File: config.mk
export PLATFORM = ihp-sg13g2
export DESIGN_NAME = multicycle_ctrl_fsm
export DESIGN_NICKNAME = d
export VERILOG_FILES = /design/src/rtl/multicycle_ctrl_fsm.sv
export SDC_FILE = /design/constraint.sdc
export NUM_CORES = 1
export LEC_CHECK = 0
export BUFFER_PORTS_ARGS = -buffer_cell sg13g2_buf_2
export CORE_ASPECT_RATIO = 1.2
export CORE_UTILIZATION = 50
export DETAILED_ROUTE_END_ITERATION = 10
export PLACE_DENSITY_LB_ADDON = 0.1
export SLEW_MARGIN = 20
export SYNTH_ARGS = -nofsm -noshare
export SYNTH_HDL_FRONTEND = slang
export SYNTH_SLANG_ARGS = --single-unit
File: constraint.sdc
create_clock -name clk -period 1.6 [get_ports clk]
set_clock_uncertainty 0.2 [all_clocks]
set_input_delay 0.16 -clock clk [delete_from_list [all_inputs] [get_ports clk]]
set_output_delay 0.16 -clock clk [all_outputs]
set_load 0.005 [all_outputs]
File: src/rtl/multicycle_ctrl_fsm.sv
`default_nettype none
// ---------------------------------------------------------------------------
// multicycle_ctrl_fsm - RV32I FETCH/DECODE/EXEC/MEM/WB sequencer with memory
// watchdog and trap; define PERF_CNT_EN for cycle/instret counters. Rev 1.0
// ---------------------------------------------------------------------------
module multicycle_ctrl_fsm #(
  parameter int MEM_TIMEOUT = 255,
  parameter int TO_W        = 8
) (
  input  logic       clk,
  input  logic       rst_n,
  input  logic       run_en,
  input  logic [6:0] opcode,
  input  logic       branch_taken,
  input  logic       imem_ready,
  input  logic       dmem_ready,
  output logic       imem_req,
  output logic       dmem_req,
  output logic       dmem_we,
  output logic       ir_we,
  output logic       pc_we,
  output logic       branch,
  output logic       mux_inp,
  output logic       alusrc,
  output logic [1:0] memtoreg,
  output logic [2:0] aluop,
  output logic       reg_write,
  output logic       halted,
  output logic [1:0] err_code
`ifdef PERF_CNT_EN
  ,
  output logic [31:0] cycle_cnt,
  output logic [31:0] instret
`endif
);

  localparam logic [2:0] S_IDLE   = 3'd0;
  localparam logic [2:0] S_FETCH  = 3'd1;
  localparam logic [2:0] S_DECODE = 3'd2;
  localparam logic [2:0] S_EXEC   = 3'd3;
  localparam logic [2:0] S_MEM    = 3'd4;
  localparam logic [2:0] S_WB     = 3'd5;
  localparam logic [2:0] S_TRAP   = 3'd6;

  localparam logic [1:0] K_ALU = 2'd0;
  localparam logic [1:0] K_LD  = 2'd1;
  localparam logic [1:0] K_ST  = 2'd2;
  localparam logic [1:0] K_BR  = 2'd3;

  localparam logic [1:0] E_NONE  = 2'b00;
  localparam logic [1:0] E_ILL   = 2'b01;
  localparam logic [1:0] E_IMEM  = 2'b10;
  localparam logic [1:0] E_DMEM  = 2'b11;

  localparam logic [TO_W-1:0] WD_LAST = TO_W'(MEM_TIMEOUT - 1);

  logic [2:0]      state;
  logic [2:0]      state_nxt;
  logic [2:0]      boundary;
  logic [1:0]      kind;
  logic [1:0]      err_nxt;
  logic [TO_W-1:0] wd;
  logic            req_wait;

  logic            dec_legal;
  logic [1:0]      dec_kind;
  logic            dec_alusrc;
  logic [2:0]      dec_aluop;
  logic [1:0]      dec_mtr;
  logic            dec_branch;
  logic            dec_jalr;

  // Taken/not-taken is resolved by the next-PC mux; the FSM pulses pc_we either way.
  logic unused_branch_taken;
  assign unused_branch_taken = branch_taken;

  assign boundary = run_en ? S_FETCH : S_IDLE;
  assign halted   = (state == S_TRAP);
  assign req_wait = ((state == S_FETCH) && !imem_ready) ||
                    ((state == S_MEM)   && !dmem_ready);

  always_comb begin
    dec_legal  = 1'b1;
    dec_kind   = K_ALU;
    dec_alusrc = 1'b1;
    dec_aluop  = 3'b000;
    dec_mtr    = 2'b00;
    dec_branch = 1'b0;
    dec_jalr   = 1'b0;
    case (opcode)
      7'b0110011: dec_alusrc = 1'b0;
      7'b0010011: dec_aluop  = 3'b001;
      7'b0000011: begin
        dec_kind  = K_LD;
        dec_aluop = 3'b010;
        dec_mtr   = 2'b01;
      end
      7'b0100011: begin
        dec_kind  = K_ST;
        dec_aluop = 3'b011;
        dec_mtr   = 2'b11;
      end
      7'b1100011: begin
        dec_kind   = K_BR;
        dec_alusrc = 1'b0;
        dec_aluop  = 3'b100;
        dec_branch = 1'b1;
      end
      7'b1101111: begin
        dec_aluop = 3'b101;
        dec_mtr   = 2'b10;
      end
      7'b1100111: begin
        dec_aluop = 3'b001;
        dec_mtr   = 2'b10;
        dec_jalr  = 1'b1;
      end
      7'b0110111: begin
        dec_aluop = 3'b110;
        dec_mtr   = 2'b10;
      end
      7'b0010111: dec_mtr = 2'b10;
      default:    dec_legal = 1'b0;
    endcase
  end

  always_comb begin
    state_nxt = state;
    err_nxt   = err_code;
    imem_req  = 1'b0;
    dmem_req  = 1'b0;
    dmem_we   = 1'b0;
    ir_we     = 1'b0;
    pc_we     = 1'b0;
    reg_write = 1'b0;
    case (state)
      S_IDLE: begin
        if (run_en) state_nxt = S_FETCH;
      end
      S_FETCH: begin
        imem_req = 1'b1;
        if (imem_ready) begin
          ir_we     = 1'b1;
          state_nxt = S_DECODE;
        end else if (wd == WD_LAST) begin
          state_nxt = S_TRAP;
          err_nxt   = E_IMEM;
        end
      end
      S_DECODE: begin
        if (dec_legal) begin
          state_nxt = S_EXEC;
        end else begin
          state_nxt = S_TRAP;
          err_nxt   = E_ILL;
        end
      end
      S_EXEC: begin
        case (kind)
          K_LD, K_ST: state_nxt = S_MEM;
          K_BR: begin
            pc_we     = 1'b1;
            state_nxt = boundary;
          end
          default: state_nxt = S_WB;
        endcase
      end
      S_MEM: begin
        dmem_req = 1'b1;
        dmem_we  = (kind == K_ST);
        if (dmem_ready) begin
          if (kind == K_ST) begin
            pc_we     = 1'b1;
            state_nxt = boundary;
          end else begin
            state_nxt = S_WB;
          end
        end else if (wd == WD_LAST) begin
          state_nxt = S_TRAP;
          err_nxt   = E_DMEM;
        end
      end
      S_WB: begin
        reg_write = 1'b1;
        pc_we     = 1'b1;
        state_nxt = boundary;
      end
      S_TRAP:  state_nxt = S_TRAP;
      default: state_nxt = S_IDLE;
    endcase
  end

  // Watchdog only advances while the FSM sits in a waiting state; any move clears it.
  always_ff @(posedge clk) begin
    if (!rst_n) begin
      state    <= S_IDLE;
      err_code <= E_NONE;
      wd       <= '0;
    end else begin
      state    <= state_nxt;
      err_code <= err_nxt;
      wd       <= (req_wait && (state_nxt == state)) ? wd + TO_W'(1) : '0;
    end
  end

  always_ff @(posedge clk) begin
    if (!rst_n) begin
      kind     <= K_ALU;
      alusrc   <= 1'b0;
      aluop    <= 3'b000;
      memtoreg <= 2'b11;
      branch   <= 1'b0;
      mux_inp  <= 1'b0;
    end else if ((state == S_DECODE) && dec_legal) begin
      kind     <= dec_kind;
      alusrc   <= dec_alusrc;
      aluop    <= dec_aluop;
      memtoreg <= dec_mtr;
      branch   <= dec_branch;
      mux_inp  <= dec_jalr;
    end
  end

`ifdef PERF_CNT_EN
  always_ff @(posedge clk) begin
    if (!rst_n) begin
      cycle_cnt <= 32'd0;
      instret   <= 32'd0;
    end else begin
      if ((state != S_IDLE) && (state != S_TRAP)) cycle_cnt <= cycle_cnt + 32'd1;
      if (pc_we) instret <= instret + 32'd1;
    end
  end
`endif

  a_trap_quiet: assert property (@(posedge clk) disable iff (!rst_n)
    halted |-> !(imem_req || dmem_req || ir_we || pc_we || reg_write));
  a_we_qual: assert property (@(posedge clk) disable iff (!rst_n)
    dmem_we |-> dmem_req);
  a_wb_pc: assert property (@(posedge clk) disable iff (!rst_n)
    reg_write |-> pc_we);

endmodule
`default_nettype wire

After elaboration in Yosys (flattened, before gate mapping)
Index checks and enable logic that the tools add are counted.
{ "op_classes": {"n_addsub": 1, "n_mul": 0, "div": 0, "n_lt_le_gt_ge": 0, "eq_ne": 25, "shifts": 0, "n_mux": 32, "bitwise": 0, "n_reduce_logical": 16} }
{ "op_table": {"columns": ["op", "count"], "rows": [
  ["== test 7 x 6 -> 1 bit, second input constant", 3],
  ["== test 7 bit, second input constant", 3],
  ["one-hot mux 3 bit (7 select lines)", 1],
  ["2-to-1 mux 3 bit", 6],
  ["one-hot mux 2 bit (3 select lines)", 3],
  ["one-hot mux 3 bit (6 select lines)", 1],
  ["== test 7 x 5 -> 1 bit, second input constant", 2],
  ["2-to-1 mux 1 bit", 14],
  ["2-to-1 mux 2 bit", 5],
  ["== test 3 bit, second input constant", 3],
  ["OR reduction 9 bit", 1],
  ["adder 8 x 1 -> 8 bit, second input constant", 1],
  ["== test 8 bit, second input constant", 1],
  ["== test 7 x 2 -> 1 bit, second input constant", 1],
  ["== test 3 x 2 -> 1 bit, second input constant", 2],
  ["!= test 2 bit, second input constant", 3],
  ["one-hot mux 3 bit (2 select lines)", 1],
  ["AND reduction 6 bit", 1],
  ["OR reduction 2 bit", 3],
  ["== test 2 bit, second input constant", 2],
  ["logical AND 1 bit", 4],
  ["!= test 2 x 1 -> 1 bit, second input constant", 2],
  ["OR reduction 4 bit", 1],
  ["== test 3 x 1 -> 1 bit, second input constant", 1],
  ["8 further kinds", 9]
]} }
{ "totals": {"ff_bits": 23, "latchBits": 0, "ram_bits": 0, "rom_bits": 0, "wordCells": 83, "mem_count": 0} }

Logic depth before layout (Yosys ltp)
Gate-level depths: netlist (run 1).
{ "logic_depth": {"word_depth": 8, "mapped_depth": 7, "depth_no_buf": 5} }

Worst setup path before layout (run 1)
No wires, ideal clock.
{ "synth_timing": {"path_kind": "reg2reg", "startpoint": "register wd[3]", "endpoint": "register wd[2]", "t_arrival_ns": 0.946, "required_time_ns": 1.281, "path_slack_ns": 0.335, "stages_incl_launch_ff": 7, "path_buffers": 1, "period_less_slack_ns": 1.265, "path_cell_list": "dfrbpq_1 and4_1 nand4_1 a221oi_1 or4_1 buf_8 nor2_2"} }
{ "synth_between": {"elab_chain_cells": 7, "word_cells_on_any_way": 8, "classes_between": "eq/ne: 2; mux: 4; reduce/logical: 2"} }
{ "synth_rtl": {"columns": ["element", "line", "text"], "rows": [
  ["start, declared", "62", "logic [TO_W-1:0] wd;"],
  ["start signal, assigned", "202", "wd <= (req_wait && (state_nxt == state)) ? wd + TO_W'(1) : '0;"],
  ["== test 8 bit (*)", "145, 178", null],
  ["2-to-1 mux 3 bit (*)", "145, 178", null],
  ["2-to-1 mux 3 bit, on equally long branches", "171, 142", null],
  ["one-hot mux 3 bit (7 select lines) (*)", "136", "case (state)"],
  ["== test 3 bit (*)", "202", null],
  ["logical AND 1 bit (*)", "202", null],
  ["AND reduction 2 bit (no source line) (*)", null, null]
]} }
Every way passes the cells marked *; elsewhere a longest branch is shown, timed or not.
A chain may end at the register's enable or synchronous reset.

Worst setup path after layout (run 1)
{ "layout_timing": {"startpoint": "register wd[2]", "endpoint": "register err_code[0]"} }
{ "layout_between": {"elab_chain_cells": 3, "word_cells_on_any_way": 4, "classes_between": "eq/ne: 3; reduce/logical: 1"} }
{ "layout_rtl": {"columns": ["element", "line", "text"], "rows": [
  ["== test 8 bit (*)", "145, 178", null],
  ["!= test 2 x 1 -> 1 bit (no source line)", null, null],
  ["AND reduction 6 bit (no source line) (*)", null, null],
  ["end signal, assigned", "201", "err_code <= err_nxt;"],
  ["end, declared", "29", "output logic [1:0] err_code"]
]} }
Marked as above.

==> results of run 1 <==
-- worst min-delay path: cells and delay by family --
kind / cells / cell delay [ps]
AO/OA/AOI/OAI: 1 / 60
buffers and inverters: 1 / 90
AND/OR/NAND/NOR: 1 / 60
-- flip-flops by register name, indices dropped and copies added, names as in the netlist --
| register | cells |
|---|---|
| aluop | 3 |
| alusrc | 1 |
| branch | 1 |
| err_code | 2 |
| kind | 2 |
| memtoreg | 2 |
| mux_inp | 1 |
| state | 3 |
| wd | 8 |
-- kinds of logic after synthesis --
group,count (synthesis),share of synthesized area (%)
AO/OA/AOI/OAI,38,14.62
XOR/XNOR,8,4.333
buffers and inverters,18,6.839
flip-flops,23,42.05
multiplexers,3,2.031
other,1,0.2708
AND/OR/NAND/NOR,84,29.86
-- cell type report --
cell class,instances,area (um^2),share of cell area [%]
clock buffer,5,72.58,2.312
clock inverter,1,5.443,0.1734
inverter,10,54.43,1.734
multi-input combinational,133,1363,43.41
sequential,23,1127,35.90
tie,23,166.9,5.318
timing repair buffer,40,350.2,11.16
-- what timing repair did --
item,in CTS,in global routing
setup buffers,0,0
hold endpoints to repair,4,0
hold buffers,1,0
-- path summary, 6_finish.rpt --
kind                       startpoint                        to
setup / recovery     wd[2]$_SDFF_PN0_  err_code[0]$_SDFFE_PN0P_
hold / removal              opcode[5]     aluop[2]$_SDFFE_PN0P_
setup reg to reg     wd[2]$_SDFF_PN0_  err_code[0]$_SDFFE_PN0P_
hold reg to reg   branch$_SDFFE_PN0P_       branch$_SDFFE_PN0P_
-- placed cells by master (no fill, tap or decap), types with 4 or more instances in the layout --
cell type,instances
a21oi_1,17
nor2_1,8
tiehi,23
nor2b_1,7
a21o_1,5
xor2_1,5
nand2_1,7
inv_1,11
o21ai_1,8
nand3_1,7
and2_1,5
a22oi_1,4
nand4_1,6
buf_1,11
dfrbpq_1,23
buf_4,5
nor3_1,8
buf_2,28
nand2b_1,17
nor2_2,8
-- metrics by stage --
| stage | cells | util [%] | setup WS, ps | power (uW) |
|---|---|---|---|---|
| floorplan | 197 | - | 335.3 | 895.2 |
| global placement | 228 | 60.80 | 199.8 | 919.5 |
| detailed placement | 228 | 60.80 | 169.8 | 924.2 |
| CTS | 235 | 62.68 | 194.4 | 1170 |
| global route | 235 | 62.68 | 109.5 | 1203 |
| finish | 235 | 62.68 | 189.3 | 1162 |
-- power groups by stage --
stage / clock (uW) / sequential (uW) / combinational (uW)
floorplan: 0 / 797 / 98.4
finish: 245 / 790 / 128
global route: 272 / 789 / 141
CTS: 255 / 789 / 126
detailed placement: 0 / 800 / 124
global placement: 0 / 800 / 120
-- metal layers --
| metal | track usage [%] | up-vias | wire (um) |
|---|---|---|---|
| Metal1 | - | 726 | - |
| Metal2 | 18.81 | 595 | 3070 |
| Metal3 | 8.179 | 20 | 1814 |
| Metal4 | 0 | 0 | 58 |
| Metal5 | 0 | - | 0 |
==> key figures, run 1 <==
Yosys
  – Area share of the largest cell type after synthesis: 42.05%
  – Synth area leader: dfrbpq_1
  – Area contributors post-synth: dfrbpq_1, a21oi_1, nand2b_1
  – Register area share after synthesis: 42.05%
  – Mean Syn Cell Area: 15.31 um^2
  – Most used DFF post-synth: dfrbpq_1
  – Count leader, synth: dfrbpq_1
  – Cell variety after synth: 31
  – FF+latch count, synth: 23
  – Synth top cells by count: dfrbpq_1, a21oi_1, nand2b_1, inv_1
  – Syn Std Cell Area: 0.002680 mm^2
  – Number of synthesis warnings: 1
  – Synthesized instance count: 175

Setup path
  – Buf/Inv on CP: 1
  – R2R Setup Slk: 190 ps
  – WP data arrival: 1270 ps
  – CP top delay family: simple AND/OR/NAND/NOR gates
  – Worst Setup End Kind: register
  – CP required: 1460 ps
  – CP max-delay cell: dfrbpq_1
  – R2r worst-path depth: 6
  – Setup CP Type: reg2reg
  – Critical path, cell by cell: and4_1, nand4_1, buf_1, or3_1, a21o_1, a21oi_1
  – Worst path depth: 6
  – Worst-path maximum fanout: 5
  – CP max stage delay: 230 ps
  – Critical path launch point type: register

Timing
  – Final Hold Vio Count: 0
  – # setup viols final: 0
  – Tcrit/Tclk final: 88.17%
  – Slew HR: 90.45%
  – Final min period: 1411 ps
  – Final hold slack: 14.75 ps
  – Total negative setup slack: 0 ps
  – Fmax: 708.9 MHz
  – Slew Limit Fails: 0
  – Slew @ Worst Pin: 239.4 ps
  – Unrepaired setup endpoints after global routing: false
  – Max-fanout violation count: 0

Clock tree
  – Maximum clock insertion buffer count: 2
  – Worst skew pair latency: 190 ps
  – Post_cts resized: 0
  – CTS HTree Levels: 2
  – CTS tree: built
  – Clock Pin Slew Worst Setup and Hold Paths: 50 ps
  – CTS buffer count: 5
  – CTS sink cnt: 23
  – Root Driver: buf_4

Power and ir drop
  – Logic pwr share: 11.0%
  – Sw frac: 17.94%
  – Cell Pwr Density: 370.3 mW/mm^2
  – Int Pwr: 953.6 uW
  – Pleak: 0.1281 uW
  – Clock share of power: 21.1%
  – Worst vdd ir: 4.315 mV
  – Net Sw Power: 208.5 uW
  – Sequential cell fraction of total power: 68.0%

Routing
  – Detail Route Antenna Nets: 0
  – DR vias/cell: 5.706
  – Pre-antenna DRT Iters: 4
  – DRC errors left: 0
  – Wire per inst: 21.03 um
  – Routed vias: 1341
  – Wire length after detailed routing: 4.943 mm
  – Iteration-0 DRC Markers: 99

Global routing
  – Vias in the first global route: 1358
  – Largest net degree at the start of global routing: 9
  – Total gr overflow: 0
  – Initial antenna violation count: 0
  – All-Layer GR Usage: 6.278%
  – Global-route wire length before repair: 8.071 mm

Placement
  – DPL Wire Length: 3.963 mm
  – GP Congestion: 0.5003
  – PortBufs: 28
  – DP Area: 0.003045 mm^2

Min path
  – Worst hold path depth: 3
  – HP Class: in2reg

Die
  – Core area: 0.005008 mm^2
  – Height of the die: 115.2 um
  – Num tapcells: 0
  – I/O pin cnt: 30
  – Die area: 0.01173 mm^2
  – Starting Density: 53.51%
  – DIE WIDTH: 101.8 um
  – Row count: 20

Finish
  – Antenna Cells: 0
  – Final net count: 249
  – Filler cells: 280
  – Fin area: 0.003139 mm^2
  – Area delta synth->final: 17.13%
  – Share of cells above drive strength 1: 19.57%

Run status
  – Status: finished, final reports clean

Job
  – MaxCap Viol Count: 0
Power figures use the tool's default switching activity.
==> run 2, diff against run 1 <==
--- a/config.mk
+++ b/config.mk
@@ -5,12 +5,14 @@
 export SDC_FILE = /design/constraint.sdc
 export NUM_CORES = 1
 export LEC_CHECK = 0
+export ABC_AREA = 1
 export BUFFER_PORTS_ARGS = -buffer_cell sg13g2_buf_2
 export CORE_ASPECT_RATIO = 1.2
 export CORE_UTILIZATION = 50
 export DETAILED_ROUTE_END_ITERATION = 10
+export HOLD_SLACK_MARGIN = 0.06
 export PLACE_DENSITY_LB_ADDON = 0.1
-export SLEW_MARGIN = 20
+export SLEW_MARGIN = 5
 export SYNTH_ARGS = -nofsm -noshare
 export SYNTH_HDL_FRONTEND = slang
 export SYNTH_SLANG_ARGS = --single-unit
==> key figures, run 2 <==
Routing
  – Wire length after detailed routing: 4.369 mm (-12%)
  – Metal2 wire length: 2.272 mm (-26%)
  – Pre-antenna DRT Iters: 4 (unchanged)
  – DRC errors left: 0 (unchanged)
  – Routed vias: 1329 (-0.89%)
  – Metal3 Wirelength: 1.908 mm (+5.2%)
  – DR vias/cell: 5.274 (-7.6%)
  – Wire per inst: 17.34 um (-18%)
  – Iteration-0 DRC Markers: 57 (-42%)
  – Detail Route Antenna Nets: 0 (unchanged)
  – Routed Metal4 length: 180 um (+210%)

Yosys
  – Synth area leader: dfrbpq_1
  – Register area share after synthesis: 43.37% (+1.3 points)
  – Syn Std Cell Area: 0.002598 mm^2 (-3.0%)
  – Number of synthesis warnings: 1 (unchanged)
  – FF+latch count, synth: 23 (unchanged)
  – Area share of the largest cell type after synthesis: 43.37% (+1.3 points)
  – Most used DFF post-synth: dfrbpq_1
  – Synth top cells by count: dfrbpq_1, inv_1, nor2_1, nand2_1, a21oi_1
  – Cell variety after synth: 27 (-13%)
  – Synthesized instance count: 188 (+7.4%)
  – Mean Syn Cell Area: 13.82 um^2 (-9.8%)
  – Area contributors post-synth: dfrbpq_1, nor2_1, a21oi_1

Die
  – Die area: 0.01149 mm^2 (-2.1%)
  – Core area: 0.004935 mm^2 (-1.4%)
  – Starting Density: 52.65% (-0.87 points)
  – DIE WIDTH: 100.8 um (-1.0%)
  – I/O pin cnt: 30 (unchanged)
  – Row count: 20 (unchanged)
  – Num tapcells: 0 (unchanged)
  – Height of the die: 114.0 um (-1.1%)

Placement
  – DPL Wire Length: 3.490 mm (-12%)
  – DP Area: 0.002996 mm^2 (-1.6%)
  – PortBufs: 28 (unchanged)
  – GP Congestion: 0.5257 (+5.1%)

Setup path
  – FF-to-FF Start: state[1]$_SDFF_PN0_
  – WP data arrival: 1300 ps (+30 ps)
  – CP max stage delay: 380 ps (+150 ps)
  – Crit path launch: opcode[6]
  – Worst reg2reg path endpoint: wd[0]$_SDFF_PN0_
  – Setup CP Type: in2reg
  – R2r worst-path depth: 9 (+3)
  – CP top delay family: buffers and inverters
  – Worst-path maximum fanout: 7 (+2)
  – CP max-delay cell: dlygate4sd3_1
  – Buf/Inv on CP: 3 (+2)
  – Most used cell along the critical path: nand2_2
  – R2R Setup Slk: 190 ps (about the same)
  – Worst Setup End Kind: register
  – CP required: 1470 ps (about the same)
  – Critical path, cell by cell: buf_2, dlygate4sd3_1, nor2_1, nand2_2, nand2_1, nor2_2, nand2_2, nand2_2, buf_2, a21oi_1, nor3_2
  – Critical path launch point type: input pin

Finish
  – Area delta synth->final: 22.07%
  – Number of flip-flops in the largest register: 8 (unchanged)
  – Final net count: 266 (+6.8%)
  – Top Registers: wd (8), aluop (3), state (3)
  – Most frequent cells in the layout: buf_2, inv_1, dfrbpq_1, tiehi, nor2_1
  – Fin area: 0.003172 mm^2 (+1.0%)
  – Most common cell after layout, fill and taps aside: buf_2
  – Antenna Cells: 0 (unchanged)
  – Share of cells above drive strength 1: 26.98% (+7.4 points)
  – Biggest register: wd

Global routing
  – Vias in the first global route: 1313 (-3.3%)
  – All-Layer GR Usage: 5.659% (-0.62 points)
  – Total gr overflow: 0 (unchanged)
  – Largest net degree at the start of global routing: 9 (unchanged)
  – Global-route wire length before repair: 7.207 mm (-11%)
  – Initial antenna violation count: 0 (unchanged)

Timing
  – Slew HR: 90.90% (+0.45 points)
  – Unrepaired setup endpoints after global routing: false
  – Slew @ Worst Pin: 228.2 ps (-11.22 ps)
  – Final min period: 1434 ps (+23.03 ps)
  – Final Hold Vio Count: 0 (unchanged)
  – Slew Limit Fails: 0 (unchanged)
  – # setup viols final: 0 (unchanged)
  – Total negative setup slack: 0 ps (unchanged)
  – Tcrit/Tclk final: 89.61% (+1.4 points)
  – Fmax: 697.5 MHz (-1.6%)
  – Max-fanout violation count: 0 (unchanged)

Job
  – MaxCap Viol Count: 0 (unchanged)

Min path
  – Min-delay src: opcode[4]
  – HP Class: in2reg
  – Worst hold path depth: 4 (+1)
  – Hold Path End: kind[1]$_SDFFE_PN0P_

Clock tree
  – CTS HTree Levels: 2 (unchanged)
  – Root Driver: buf_4
  – Clock Pin Slew Worst Setup and Hold Paths: 40 ps (about the same)
  – Worst skew pair latency: 190 ps (about the same)
  – CTS sink cnt: 23 (unchanged)
  – Maximum clock insertion buffer count: 2 (unchanged)
  – CTS buffer count: 5 (unchanged)
  – CTS tree: built

Power and ir drop
  – Worst vdd ir: 6.142 mV (+42%)
  – Cell Pwr Density: 368.3 mW/mm^2 (-0.54%)
  – Pleak: 0.1217 uW (-5.0%)

Run status
  – Status: finished, final reports clean
[run 2: cell types whose count changed in the layout (fill, tap and decap cells not counted), moves of 5 or more]
cell	change
nor2_1	+14
buf_1	-5
nand2_1	+13
nand2b_1	-12
inv_1	+13
and2_1	-5
nand4_1	-6
nand2_2	+8
[run 2: worst max-delay path by stage]
stage,end,cells past startpoint
detailed placement,kind[1]$_SDFFE_PN0P_,12
global placement,kind[1]$_SDFFE_PN0P_,12
floorplan,wd[0]$_SDFF_PN0_,9
global route,wd[0]$_SDFF_PN0_,8
CTS,kind[1]$_SDFFE_PN0P_,11
finish,kind[1]$_SDFFE_PN0P_,11
[run 2: kinds of logic after synthesis]
kind of cell / share of synthesized area (%)
buffers and inverters: 8.869
other: 0.2793
and+or+nand+nor: 32.68
AOI/OAI and AO/OA: 12.01
xor gates and xnor gates: 2.793
DFF: 43.37
[run 2: final cells by class]
| class | count | area, um^2 |
|---|---|---|
| clock buffer | 5 | 72.58 |
| clock inverter | 1 | 5.443 |
| fill | 283 | 1764 |
| inverter | 29 | 176.0 |
| multi-input combinational | 131 | 1237 |
| sequential | 23 | 1127 |
| tie | 23 | 166.9 |
| timing repair buffer | 40 | 386.5 |
[run 2: worst reg2reg max path: cells and delay by family, from the launching register on]
family	cells	stage delay [ps]
flops	1	240
buf+inv	4	340
compound gates	1	70
simple gates	4	440
[run 2: repair_timing]
item | in CTS | in global routing
setup buffers | 0 | 4
setup endpoints to repair | 0 | 6
hold buffers | 4 | 0
gates resized for setup | 0 | 1
hold endpoints to repair | 6 | 0
[run 2: per-stage QoR]
| step | hold slack, ps | total power, uW | instances | setup slack [ps] | utilization, % |
|---|---|---|---|---|---|
| floorplan | 47.07 | 890.9 | 210 | 425.1 | - |
| global placement | 76.49 | 928.6 | 238 | 162.6 | 60.70 |
| detailed placement | 80.76 | 932.9 | 238 | 136.0 | 60.70 |
| CTS | 68.42 | 1179 | 248 | 86.99 | 63.60 |
| global route | 92.05 | 1220 | 252 | 26.66 | 64.26 |
| finish | 75.32 | 1168 | 252 | 166.3 | 64.26 |
[run 2: metal layers]
layer   global-route usage (%)  vias to the layer above  part of all wire, %
Metal5                       0                        -                 0.18
Metal4                  0.3594                        2                  4.1
Metal3                   8.461                       38                   44
Metal2                   15.00                      572                   52
Metal1                       -                      717                    -
[run 2: report_power, final]
part / switching, uW / internal (uW) / total (uW)
Sequential: 11.8 / 792 / 803
Clock: 121 / 117 / 238
Combinational: 75.9 / 50.7 / 127
Total: 209 / 959 / 1170
==> run 3, diff against run 2 <==
--- a/config.mk
+++ b/config.mk
@@ -9,9 +9,11 @@
 export BUFFER_PORTS_ARGS = -buffer_cell sg13g2_buf_2
 export CORE_ASPECT_RATIO = 1.2
 export CORE_UTILIZATION = 50
+export CTS_CLUSTER_DIAMETER = 150
 export DETAILED_ROUTE_END_ITERATION = 10
 export HOLD_SLACK_MARGIN = 0.06
 export PLACE_DENSITY_LB_ADDON = 0.1
+export RECOVER_POWER = 50
 export SLEW_MARGIN = 5
 export SYNTH_ARGS = -nofsm -noshare
 export SYNTH_HDL_FRONTEND = slang
==> key figures, run 3 (synthesis gave the netlist of run 2 again) <==
Timing
  – Slew HR: 90.52% (-0.38 points)
  – Slew Limit Fails: 0 (unchanged)
  – Final min period: 1450 ps (+16.77 ps)
  – Max-fanout violation count: 0 (unchanged)
  – Fmax: 689.4 MHz (-1.2%)
  – Total negative setup slack: 0 ps (unchanged)
  – Unrepaired setup endpoints after global routing: false
  – # setup viols final: 0 (unchanged)
  – Tcrit/Tclk final: 90.65% (+1.0 points)
  – Worst Slack Setup Final: 149.5 ps (-16.77 ps)
  – Final Hold Vio Count: 0 (unchanged)
  – Slew @ Worst Pin: 237.8 ps (+9.537 ps)

Routing
  – DRC errors left: 0 (unchanged)
  – Pre-antenna DRT Iters: 4 (unchanged)
  – Wire length after detailed routing: 4.396 mm (+0.62%)
  – Wire per inst: 17.44 um (+0.62%)
  – Detail Route Antenna Nets: 0 (unchanged)
  – DR vias/cell: 5.302 (+0.53%)
  – Iteration-0 DRC Markers: 66 (+16%)
  – Routed vias: 1336 (+0.53%)

Die
  – DIE WIDTH: 100.8 um (unchanged)
  – Starting Density: 52.65% (unchanged)
  – Row count: 20 (unchanged)
  – Num tapcells: 0 (unchanged)
  – Height of the die: 114.0 um (unchanged)
  – Core area: 0.004935 mm^2 (unchanged)
  – I/O pin cnt: 30 (unchanged)
  – Die area: 0.01149 mm^2 (unchanged)

Clock tree
  – Worst skew pair latency: 190 ps (about the same)
  – CTS sink cnt: 23 (unchanged)
  – Maximum clock insertion buffer count: 2 (unchanged)
  – Root Driver: buf_4
  – Clock Pin Slew Worst Setup and Hold Paths: 40 ps (about the same)
  – CTS tree: built
  – CTS buffer count: 5 (unchanged)
  – CTS HTree Levels: 2 (unchanged)

Power and ir drop
  – Cell Pwr Density: 371.2 mW/mm^2 (+0.80%)
  – Pleak: 0.1215 uW (-0.20%)
  – Worst vdd ir: 6.167 mV (+0.41%)

Global routing
  – Vias in the first global route: 1313 (unchanged)
  – Initial antenna violation count: 0 (unchanged)
  – Total gr overflow: 0 (unchanged)
  – Global-route wire length before repair: 7.207 mm (unchanged)
  – All-Layer GR Usage: 5.659% (unchanged)
  – Largest net degree at the start of global routing: 9 (unchanged)

Setup path
  – Critical path launch point type: input pin
  – Worst-path maximum fanout: 7 (unchanged)
  – R2r worst-path depth: 9 (unchanged)
  – FF-to-FF Start: state[1]$_SDFF_PN0_
  – Setup CP Type: in2reg
  – CP required: 1470 ps (about the same)
  – Worst path depth: 11 (unchanged)
  – Critical path, cell by cell: buf_2, dlygate4sd3_1, nor2_1, nand2_1, nand2_1, nor2_2, nand2_2, nand2_2, buf_2, a21oi_1, nand2b_1
  – CP top delay family: buffers and inverters
  – WP data arrival: 1320 ps (+20 ps)
  – CP max stage delay: 380 ps (about the same)
  – Buf/Inv on CP: 3 (unchanged)
  – Worst Setup End Kind: register
  – Crit path launch: opcode[6]
  – CP max-delay cell: dlygate4sd3_1

Finish
  – Most common cell after layout, fill and taps aside: inv_1
  – Sequential cell area: 0.001127 mm^2 (unchanged)
  – Filler cells: 290 (+2.5%)
  – Most frequent cells in the layout: inv_1, dfrbpq_1, tiehi, nor2_1, nand2_1
  – Final net count: 266 (unchanged)
  – Number of flip-flops in the largest register: 8 (unchanged)
  – Area delta synth->final: 21.09%
  – Top Registers: wd (8), aluop (3), state (3)
  – Antenna Cells: 0 (unchanged)
  – Area occupied by multi-input gates: 0.001234 mm^2 (-0.29%)
  – Share of cells above drive strength 1: 21.83% (-5.2 points)
  – Biggest register: wd

Placement
  – GP Congestion: 0.5257 (unchanged)
  – DPL Wire Length: 3.490 mm (unchanged)
  – Place WS: 136.0 ps (unchanged)
  – PortBufs: 28 (unchanged)

Min path
  – Worst hold path depth: 4 (unchanged)
  – Min-delay src: opcode[4]
  – HP Class: in2reg

Job
  – MaxCap Viol Count: 0 (unchanged)

Run status
  – Status: finished, final reports clean
run 3: cell count changes in the layout (fill, tap and decap cells not counted):
cell     change
buf_1       +12
buf_2       -12
nand2_1      +1
nand2_2      -1
run 3: path summary, 6_finish.rpt:
path	to	slack, ps
max	memtoreg[1]$_SDFFE_PN1P_	150
min	kind[1]$_SDFFE_PN0P_	70
max reg2reg	wd[0]$_SDFF_PN0_	180
min reg2reg	alusrc$_SDFFE_PN0P_	90
run 3: cell type report:
cell class	instances	area share, %
sequential	23	35.81
multi-input combinational	131	39.22
clock buffer	5	2.307
clock inverter	1	0.1730
inverter	29	5.594
tie	23	5.306
timing repair buffer	40	11.59
run 3: tightest hold or removal path, stage by stage:
cell     delay (ps)
buf_2            80
nor2_1           50
a21oi_1         110
nor3_2           40
run 3: repair_timing:
| item | CTS | global route |
|---|---|---|
| hold buffers | 4 | 0 |
| endpoints found under the setup margin | 0 | 6 |
| endpoints found under the hold margin | 6 | 0 |
| setup buffers | 0 | 4 |
| gates resized for setup | 0 | 1 |
run 3: where the power goes:
group | switching (uW) | internal, uW
Sequential | 12.0 | 792
Clock | 122 | 117
Combinational | 76.3 | 48.9
run 3: routing by layer:
layer | share of wire (%) | track usage [%] | vias up | wire [um]
Metal3 | 44 | 8.461 | 34 | 1930
Metal1 | - | - | 717 | -
Metal2 | 52 | 15.00 | 585 | 2289
Metal5 | 0 | 0 | - | 0
Metal4 | 4.0 | 0.3594 | 0 | 176
run 3: per-stage QoR:
stage | hold WS [ps] | power (uW) | cells | utilization (%) | area (um^2)
after floorplan | 47.07 | 890.9 | 210 | - | 2758
after global placement | 76.49 | 928.6 | 238 | 60.70 | 2996
after detailed placement | 80.76 | 932.9 | 238 | 60.70 | 2996
after CTS | 68.42 | 1179 | 248 | 63.60 | 3139
after global routing | 92.05 | 1217 | 252 | 63.75 | 3146
final | 74.47 | 1168 | 252 | 63.75 | 3146
